## config.mk

```make
export PLATFORM = ihp-sg13g2
export DESIGN_NAME = proc_run_sequencer_flat
export DESIGN_NICKNAME = d
export VERILOG_FILES = /design/src/rtl/proc_run_sequencer_if.sv /design/src/rtl/proc_run_sequencer.sv /design/src/flat_wrapper.sv
export SDC_FILE = /design/constraint.sdc
export NUM_CORES = 1
export LEC_CHECK = 0
export BUFFER_PORTS_ARGS = -buffer_cell sg13g2_buf_2
export CAP_MARGIN = 20
export CELL_PAD_IN_SITES_DETAIL_PLACEMENT = 0
export CELL_PAD_IN_SITES_GLOBAL_PLACEMENT = 2
export CORE_UTILIZATION = 25
export DETAILED_ROUTE_END_ITERATION = 6
export GPL_TIMING_DRIVEN = 0
export PLACE_DENSITY_LB_ADDON = 0.1
export SYNTH_ARGS = -nofsm -noshare
export SYNTH_HDL_FRONTEND = slang
export SYNTH_SLANG_ARGS = --single-unit
```

## constraint.sdc

```tcl
create_clock -name clk -period 2.33 [get_ports clk]
set_clock_uncertainty 0.05 [all_clocks]
set_input_delay 0.466 -clock clk [delete_from_list [all_inputs] [get_ports clk]]
set_output_delay 0.466 -clock clk [all_outputs]
set_load 0.01 [all_outputs]
```

## src/rtl/proc_run_sequencer_if.sv

```systemverilog
// Memory-port bundle for proc_run_sequencer: host access port, processor data
// port and data RAM port.
//   slave  : the sequencer side (consumes requests, drives grants and RAM)
//   master : the environment side (host, processor core, RAM)
interface proc_run_sequencer_if #(
  parameter int DATA_W = 32,
  parameter int ADDR_W = 32
);
  logic              host_req;
  logic              host_we;
  logic [ADDR_W-1:0] host_addr;
  logic [DATA_W-1:0] host_wdata;
  logic              host_gnt;
  logic              host_rvalid;
  logic [DATA_W-1:0] host_rdata;
  logic              proc_halt;
  logic              proc_we;
  logic [ADDR_W-1:0] proc_addr;
  logic [DATA_W-1:0] proc_wdata;
  logic [DATA_W-1:0] proc_rdata;
  logic              mem_we;
  logic [ADDR_W-1:0] mem_addr;
  logic [DATA_W-1:0] mem_wdata;
  logic [DATA_W-1:0] mem_rdata;

  modport slave (
    input  host_req, host_we, host_addr, host_wdata,
    input  proc_halt, proc_we, proc_addr, proc_wdata,
    input  mem_rdata,
    output host_gnt, host_rvalid, host_rdata, proc_rdata,
    output mem_we, mem_addr, mem_wdata
  );

  modport master (
    output host_req, host_we, host_addr, host_wdata,
    output proc_halt, proc_we, proc_addr, proc_wdata,
    output mem_rdata,
    input  host_gnt, host_rvalid, host_rdata, proc_rdata,
    input  mem_we, mem_addr, mem_wdata
  );
endinterface

```

## src/rtl/proc_run_sequencer.sv

```systemverilog
// Run controller and data-memory port arbiter for the pipelined reverb
// processor. Holds the core in reset while the host owns data RAM, releases it
// on start (latching the bank select), hands the RAM port to the core during
// RUN/DRAIN, and returns it to the host when the run ends.
// Ports:
//   clk, rst        clock, asynchronous active-high reset
//   start, abort    one-cycle run control pulses
//   mode            bank select, captured on an accepted start
//   bus             host / processor / RAM port bundle (slave side)
//   proc_rst        processor reset
//   proc_mode       processor modeSelector
//   busy, done      state is RUN or DRAIN / state is DONE
//   timeout         last run ended on the cycle limit
//   cycles          RUN cycles of the current or last run
module proc_run_sequencer #(
  parameter int               DATA_W    = 32,
  parameter int               ADDR_W    = 32,
  parameter int               CNT_W     = 24,
  parameter logic [CNT_W-1:0] MAX_CYC   = 24'hFFFFFF,
  parameter int unsigned      DRAIN_CYC = 4
) (
  input  logic                 clk,
  input  logic                 rst,
  input  logic                 start,
  input  logic                 abort,
  input  logic                 mode,
  proc_run_sequencer_if.slave  bus,
  output logic                 proc_rst,
  output logic                 proc_mode,
  output logic                 busy,
  output logic                 done,
  output logic                 timeout,
  output logic [CNT_W-1:0]     cycles
);

  localparam int DCW = (DRAIN_CYC < 1) ? 1 : $clog2(DRAIN_CYC + 1);
  localparam logic [CNT_W-1:0] LAST_CYC = MAX_CYC - 1'b1;

  typedef enum logic [1:0] {IDLE, RUN, DRAIN, DONE} state_t;

  state_t            state;
  logic [DCW-1:0]    drainCnt;
  logic              hostOwns;
  logic              hostGnt;
  logic              rvalidQ;
  logic [DATA_W-1:0] rdataHold;

  always_ff @(posedge clk or posedge rst) begin
    if (rst) begin
      state     <= IDLE;
      proc_rst  <= 1'b1;
      proc_mode <= 1'b0;
      busy      <= 1'b0;
      done      <= 1'b0;
      timeout   <= 1'b0;
      cycles    <= '0;
      drainCnt  <= '0;
    end else if (abort && state != IDLE) begin
      // abort outranks start/halt/timeout; counters are left for inspection
      state    <= IDLE;
      proc_rst <= 1'b1;
      busy     <= 1'b0;
      done     <= 1'b0;
    end else begin
      unique case (state)
        IDLE, DONE: begin
          if (start) begin
            state     <= RUN;
            proc_rst  <= 1'b0;
            proc_mode <= mode;
            busy      <= 1'b1;
            done      <= 1'b0;
            timeout   <= 1'b0;
            cycles    <= '0;
          end
        end
        RUN: begin
          cycles <= cycles + 1'b1;
          if (bus.proc_halt) begin
            state    <= DRAIN;
            drainCnt <= DCW'(DRAIN_CYC);
          end else if (cycles == LAST_CYC) begin
            state    <= DRAIN;
            timeout  <= 1'b1;
            drainCnt <= DCW'(DRAIN_CYC);
          end
        end
        DRAIN: begin
          drainCnt <= drainCnt - 1'b1;
          if (drainCnt <= DCW'(1)) begin
            state    <= DONE;
            proc_rst <= 1'b1;
            busy     <= 1'b0;
            done     <= 1'b1;
          end
        end
        default: state <= IDLE;
      endcase
    end
  end

  // RAM read data appears the cycle after the address; rvalid marks that cycle
  // and host_rdata passes the RAM word through, then holds it afterwards.
  always_ff @(posedge clk or posedge rst) begin
    if (rst) begin
      rvalidQ   <= 1'b0;
      rdataHold <= '0;
    end else begin
      rvalidQ <= hostGnt & ~bus.host_we;
      if (rvalidQ) rdataHold <= bus.mem_rdata;
    end
  end

  always_comb begin
    hostOwns        = (state == IDLE) || (state == DONE);
    hostGnt         = hostOwns & bus.host_req;
    bus.host_gnt    = hostGnt;
    bus.host_rvalid = rvalidQ;
    bus.host_rdata  = rvalidQ ? bus.mem_rdata : rdataHold;
    bus.proc_rdata  = bus.mem_rdata;
    if (hostOwns) begin
      bus.mem_we    = bus.host_req & bus.host_we;
      bus.mem_addr  = bus.host_addr;
      bus.mem_wdata = bus.host_wdata;
    end else begin
      bus.mem_we    = bus.proc_we;
      bus.mem_addr  = bus.proc_addr;
      bus.mem_wdata = bus.proc_wdata;
    end
  end

endmodule

```

## src/flat_wrapper.sv

```systemverilog
// flat-port wrapper written by rule: the top's interface ports become plain ports
module proc_run_sequencer_flat 
#(
  parameter int               DATA_W    = 32,
  parameter int               ADDR_W    = 32,
  parameter int               CNT_W     = 24,
  parameter logic [CNT_W-1:0] MAX_CYC   = 24'hFFFFFF,
  parameter int unsigned      DRAIN_CYC = 4
)
  (clk, rst, start, abort, mode, proc_rst, proc_mode, busy, done, timeout, cycles, bus_host_req, bus_host_we, bus_host_addr, bus_host_wdata, bus_proc_halt, bus_proc_we, bus_proc_addr, bus_proc_wdata, bus_mem_rdata, bus_host_gnt, bus_host_rvalid, bus_host_rdata, bus_proc_rdata, bus_mem_we, bus_mem_addr, bus_mem_wdata);
  proc_run_sequencer_if #(.DATA_W(DATA_W), .ADDR_W(ADDR_W)) bus_i ();
  input  logic clk;
  input  logic rst;
  input  logic start;
  input  logic abort;
  input  logic mode;
  output logic proc_rst;
  output logic proc_mode;
  output logic busy;
  output logic done;
  output logic timeout;
  output logic [CNT_W-1:0] cycles;
  input wire logic [$bits(bus_i.host_req)-1:0] bus_host_req;
  input wire logic [$bits(bus_i.host_we)-1:0] bus_host_we;
  input wire logic [$bits(bus_i.host_addr)-1:0] bus_host_addr;
  input wire logic [$bits(bus_i.host_wdata)-1:0] bus_host_wdata;
  input wire logic [$bits(bus_i.proc_halt)-1:0] bus_proc_halt;
  input wire logic [$bits(bus_i.proc_we)-1:0] bus_proc_we;
  input wire logic [$bits(bus_i.proc_addr)-1:0] bus_proc_addr;
  input wire logic [$bits(bus_i.proc_wdata)-1:0] bus_proc_wdata;
  input wire logic [$bits(bus_i.mem_rdata)-1:0] bus_mem_rdata;
  output wire logic [$bits(bus_i.host_gnt)-1:0] bus_host_gnt;
  output wire logic [$bits(bus_i.host_rvalid)-1:0] bus_host_rvalid;
  output wire logic [$bits(bus_i.host_rdata)-1:0] bus_host_rdata;
  output wire logic [$bits(bus_i.proc_rdata)-1:0] bus_proc_rdata;
  output wire logic [$bits(bus_i.mem_we)-1:0] bus_mem_we;
  output wire logic [$bits(bus_i.mem_addr)-1:0] bus_mem_addr;
  output wire logic [$bits(bus_i.mem_wdata)-1:0] bus_mem_wdata;
  assign bus_i.host_req = bus_host_req;
  assign bus_i.host_we = bus_host_we;
  assign bus_i.host_addr = bus_host_addr;
  assign bus_i.host_wdata = bus_host_wdata;
  assign bus_i.proc_halt = bus_proc_halt;
  assign bus_i.proc_we = bus_proc_we;
  assign bus_i.proc_addr = bus_proc_addr;
  assign bus_i.proc_wdata = bus_proc_wdata;
  assign bus_i.mem_rdata = bus_mem_rdata;
  assign bus_host_gnt = bus_i.host_gnt;
  assign bus_host_rvalid = bus_i.host_rvalid;
  assign bus_host_rdata = bus_i.host_rdata;
  assign bus_proc_rdata = bus_i.proc_rdata;
  assign bus_mem_we = bus_i.mem_we;
  assign bus_mem_addr = bus_i.mem_addr;
  assign bus_mem_wdata = bus_i.mem_wdata;
  proc_run_sequencer #(.DATA_W(DATA_W), .ADDR_W(ADDR_W), .CNT_W(CNT_W), .MAX_CYC(MAX_CYC), .DRAIN_CYC(DRAIN_CYC)) u_core (.clk(clk), .rst(rst), .start(start), .abort(abort), .mode(mode), .bus(bus_i), .proc_rst(proc_rst), .proc_mode(proc_mode), .busy(busy), .done(done), .timeout(timeout), .cycles(cycles));
endmodule
```

Yosys cells after proc, flatten, opt, wreduce, memory -nomap -nowiden
Index checks and enable logic that the tools add are counted.
Widths: inputs -> output; s select.
{"block": "totals", "ff_bits": 67, "in_bits": 169, "output_inout_bits": 160, "wordCells": 70}
{"block": "classes", "n_addsub": 2, "order_cmp": 1, "eq_ne": 11, "n_mux": 27, "n_bitwise": 5, "n_reduce_logical": 14}
{"cell": "$mux 32", "count": 3}
{"cell": "$pmux 24 s2", "count": 1}
{"cell": "$add 24x1->24 const B", "count": 1}
{"cell": "$eq 24x24->1 const B", "count": 1}
{"cell": "$mux 24", "count": 1}
{"cell": "$reduce_and 3->1", "count": 5}
{"cell": "$mux 1", "count": 10}
{"cell": "$mux 2", "count": 5}
{"cell": "$mux 3", "count": 2}
{"cell": "$ne 3x2->1 const B", "count": 2}
{"cell": "$pmux 1 s2", "count": 3}
{"cell": "$pmux 2 s3", "count": 1}
{"cell": "$pmux 3 s2", "count": 1}
{"cell": "$reduce_bool 2->1", "count": 3}
{"cell": "$reduce_and 5->1", "count": 1}
{"cell": "$eq 2x2->1 const B", "count": 2}
{"cell": "$ne 2x2->1 const B", "count": 2}
{"cell": "$ne 4x2->1 const B", "count": 1}
{"cell": "$and 1x1->1", "count": 3}
{"cell": "$le 3x1->1 const B", "count": 1}
{"cell": "$ne 3x1->1 const B", "count": 1}
{"cell": "$reduce_bool 3->1", "count": 1}
{"cell": "$sub 3x1->3 const B", "count": 1}
{"cell": "$eq 2x1->1 const B", "count": 1}
{"cell": "6 further kinds", "count": 7}

Depth between registers and ports, before layout
{"block": "depth", "ltp_word": 5, "ltp_mapped": 7, "mapped_depth_nobuf": 5}

Least setup slack after synthesis
OpenSTA, ideal clock, no wires.
{"block": "synth_timing", "path_kind": "register to output", "startpoint": "register u_core.state[1]", "endpoint": "output bus_mem_wdata[10]", "arrival_ns": 0.969, "t_required_ns": 1.814, "slack_ns": 0.845, "path_stages_with_launch": 8, "path_buffers": 4, "path_cell_list": "dfrbpq_1 -> buf_8 -> nand2b_1 -> nor2b_1 -> buf_2 -> buf_4 -> buf_4 -> mux2_1"}
{"block": "synth_between", "elab_chain_cells": 3, "elab_cells_between_ends": 4, "cone_classes": "eq/ne (1); mux (1); reduce/logical (2)"}
{"element": "from (decl)", "line": "proc_run_sequencer.sv:41", "rtl": "state_t state;"}
{"element": "from (signal assigned)", "line": "proc_run_sequencer.sv:50", "rtl": "state <= IDLE;"}
{"element": "from (signal assigned)", "line": "proc_run_sequencer.sv:60", "rtl": "state <= IDLE;"}
{"element": "from (signal assigned)", "line": "proc_run_sequencer.sv:68", "rtl": "state <= RUN;"}
{"element": "$eq 2x2->1 or $logic_not 2->1 (tied branches)", "line": "proc_run_sequencer.sv:115", "rtl": "hostOwns = (state == IDLE) || (state == DONE);"}
{"element": "$logic_or 1x1->1 (*)", "line": "proc_run_sequencer.sv:115"}
{"element": "$mux 32 (*)", "line": "proc_run_sequencer.sv:121", "rtl": "if (hostOwns) begin"}
{"element": "to (decl)", "line": "flat_wrapper.sv:38", "rtl": "output wire logic [$bits(bus_i.mem_wdata)-1:0] bus_mem_wdata;"}
Mark *: on every way between the ends. The rest lies on a longest branch, timed or not.

Worst setup path after layout
{"block": "layout_timing", "startpoint": "register u_core.state[0]", "endpoint": "output bus_mem_addr[4]"}
{"block": "layout_between", "elab_chain_cells": 3, "elab_cells_between_ends": 4, "cone_classes": "eq/ne (1); mux (1); reduce/logical (2)"}
{"element": "$eq 2x2->1 or $logic_not 2->1 (tied branches)", "line": "proc_run_sequencer.sv:115"}
{"element": "$logic_or 1x1->1 (*)", "line": "proc_run_sequencer.sv:115"}
{"element": "$mux 32 (*)", "line": "proc_run_sequencer.sv:121"}
{"element": "to (decl)", "line": "flat_wrapper.sv:37", "rtl": "output wire logic [$bits(bus_i.mem_addr)-1:0] bus_mem_addr;"}
Marks and branches as above.

==> qor.yml <==
drc: 0
die_area_mm2: 0.0429
clk_pin_slew_ns: 0.03
portBuffers: 327
fmax_mhz: 456
numClockSinks: 67
synth_flop_cell: "dfrbpq_1"
cts_tree: "done"
rows: 45
leakage_nw: 1190
ir_drop_mv: 5.39
numCtsBuffers: 17
min_path_type: "in2reg"
crit_type: "reg2out"
die_h_um: 207
grt_pass1_wl_mm: 36.6
synth_area_mm2: 0.00741
post-place-cells: 771
nWellTaps: 0
outcome: "finished, violations left"
finalSetupViolations: 0
syn_inst: 413
n_antenna_cell: 0
maxSlewHeadroom_pct: 89.0
root_buffer: "buf_8"
syn_nets: 582
drv_fanout: 1
clkLatencyLatePin_ns: 0.29
drtPass1Iterations: 4
clockBufferDepth: 2
boundaryPins: 329
num_vias: 4208
grt_max_degree: 17
finalPower_mw: 4.91
finalHoldViolCount: 0
postSynthAreaPerCell_um2: 17.9
ys_seq_area_share_pct: 44.3
gp_congestion: 0.703
fin_util_pct: 39.3
drv_cap: 0
hpwl_mm: 22.3
area_growth_pct: 55.1
overflow: 0
postSynthRegisterBits: 67
routed_via_density: 5.21
synth_top_cell_by_area: "dfrbpq_1"
tightest_slew_ns: 0.275
yosysMostFrequentCell: "mux2_1"
die_w_um: 207
synth_common_cells: "mux2_1, dfrbpq_1, buf_1"
synth.top_cell.area_share_pct: 44.3
grt_pass1_vias: 4715
min_period_ns: 2.19
cp_max_fo: 8
drive_gt1_share_pct: 46.7
rsz0062_at_grt: "false"
hold_ws_ns: 0.256
stdcell_count: 807
netlist_top_cells_area: "dfrbpq_1, mux2_1, buf_1"
cp.arrival_ns: 1.68
core-area_mm2: 0.0292
ctsHtreeMaxLevel: 4
crit_required_ns: 1.81
wl_per_cell_um: 32.1
crit_path_end_kind: "output port"
critPathLaunchType: "flop"
ys_types: 35
fin_nets: 965
postRouteAntennaNets: 0
yosysWarnings: 1
min_period_over_period_pct: 94.1
r2r_slack_ns: 0.73
ctsHoldBuffers: 0
finalWorstSetupSlack_ns: 0.138
slew_violations: 0
initial_utilization_pct: 25.4
grt_usage_pct: 7.84
drt-initial-drc-count: 134
post-place-ws_ns: 0.0365
wl_mm: 25.9
violations: "fanout limit"
p_per_area_mw_per_mm2: 427
antenna_found_initial: 0
flip-flops by register name, summed over array words and instances, names as in the netlist:
signal,cells
u_core.bus.host_rvalid,1
u_core.busy,1
u_core.cycles,24
u_core.done,1
u_core.drainCnt,3
u_core.proc_mode,1
u_core.proc_rst,1
u_core.rdataHold,32
u_core.state,2
u_core.timeout,1
cell usage in the layout (no fill, tap or decap), types with 2 or more instances in the layout:
cell type  synthesis  final
nor2b_1            8      8
a21oi_1           22     22
nand3b_1           3      3
nand3_1            8      8
or3_1              9      9
nor3_1             7      7
buf_1             40     72
a221oi_1           3      3
buf_8              4      5
and2_1             4      4
a21o_1             2      2
inv_1             15     28
o21ai_1           32     32
xnor2_1            2      2
a22oi_1            5      5
nand2b_1           4      4
mux2_1           102    102
buf_2              8    336
nor3_2             2      2
or2_1              5      5
nor2_1            20     20
nand2_1           16     16
nand4_1            7      7
dfrbpq_1          67     67
buf_4              7     11
a21oi_2            2      2
buf_16             0     16
through the flow:
step                      area, um2  TNS [ns]
final                         11500         0
after global routing          11500         0
after CTS                     11400         0
after detailed placement      10600         0
after global placement        10400     -9.45
after floorplan                7410         0
worst paths after layout:
| kind | end | cells past startpoint | start |
|---|---|---|---|
| worst max-delay path | bus_mem_addr[4] | 10 | u_core.state[0]$_DFFE_PP0P_ |
| worst min-delay path | u_core.bus.host_rvalid$_DFF_PP0_ | 2 | bus_host_we |
| worst max register to register | u_core.cycles[4]$_DFFE_PP0P_ | 9 | u_core.state[0]$_DFFE_PP0P_ |
| worst min register to register | u_core.rdataHold[24]$_DFF_PP0_ | 1 | u_core.rdataHold[24]$_DFF_PP0_ |
| max in group asynchronous | u_core.rdataHold[11]$_DFF_PP0_ | 6 | rst |
| min in group asynchronous | u_core.cycles[13]$_DFFE_PP0P_ | 3 | rst |
report_power, final:
group          total [mW]  switching, mW  internal [mW]
clock                1.47          0.428           1.04
sequential           1.99         0.0744           1.91
combinational        1.45          0.666          0.786
routing by layer:
metal | routed length [um] | global-route usage [%] | share of wire (%)
Metal2 | 11100 | 15.3 | 43
Metal3 | 14700 | 15.8 | 57
Metal4 | 78 | 0 | 0.30
Metal5 | 0 | 0 | 0
area by class of cell:
cell class / instances / area [um2]
sequential: 67 / 3280
fill: 1882 / 17700
inverter: 15 / 81.6
clock buffer: 17 / 749
clock inverter: 13 / 70.8
buffer: 59 / 559
timing repair buffer: 364 / 3270
multi-input combinational: 272 / 3490
cell families after synthesis:
| group | count (synthesis) | synth area share (%) |
|---|---|---|
| buffers and inverters | 74 | 8.64 |
| multiplexers | 102 | 25.0 |
| XOR/XNOR | 3 | 0.588 |
| flip-flops | 67 | 44.3 |
| AO/OA/AOI/OAI | 66 | 8.66 |
| AND/OR/NAND/NOR | 101 | 12.9 |
critical path, stage by stage (launching register included):
cell	delay (ns)
dfrbpq_1	0.19
buf_8	0.08
buf_2	0.11
nor2b_2	0.09
nor2b_1	0.07
buf_2	0.09
buf_1	0.09
buf_2	0.11
buf_1	0.23
mux2_1	0.23
buf_2	0.09
timing repair:
| action | in CTS | in global routing |
|---|---|---|
| setup buffers | 0 | 6 |
| gates resized for setup | 6 | 3 |
| setup endpoints to repair | 24 | 24 |
Power figures use the tool's default switching activity.
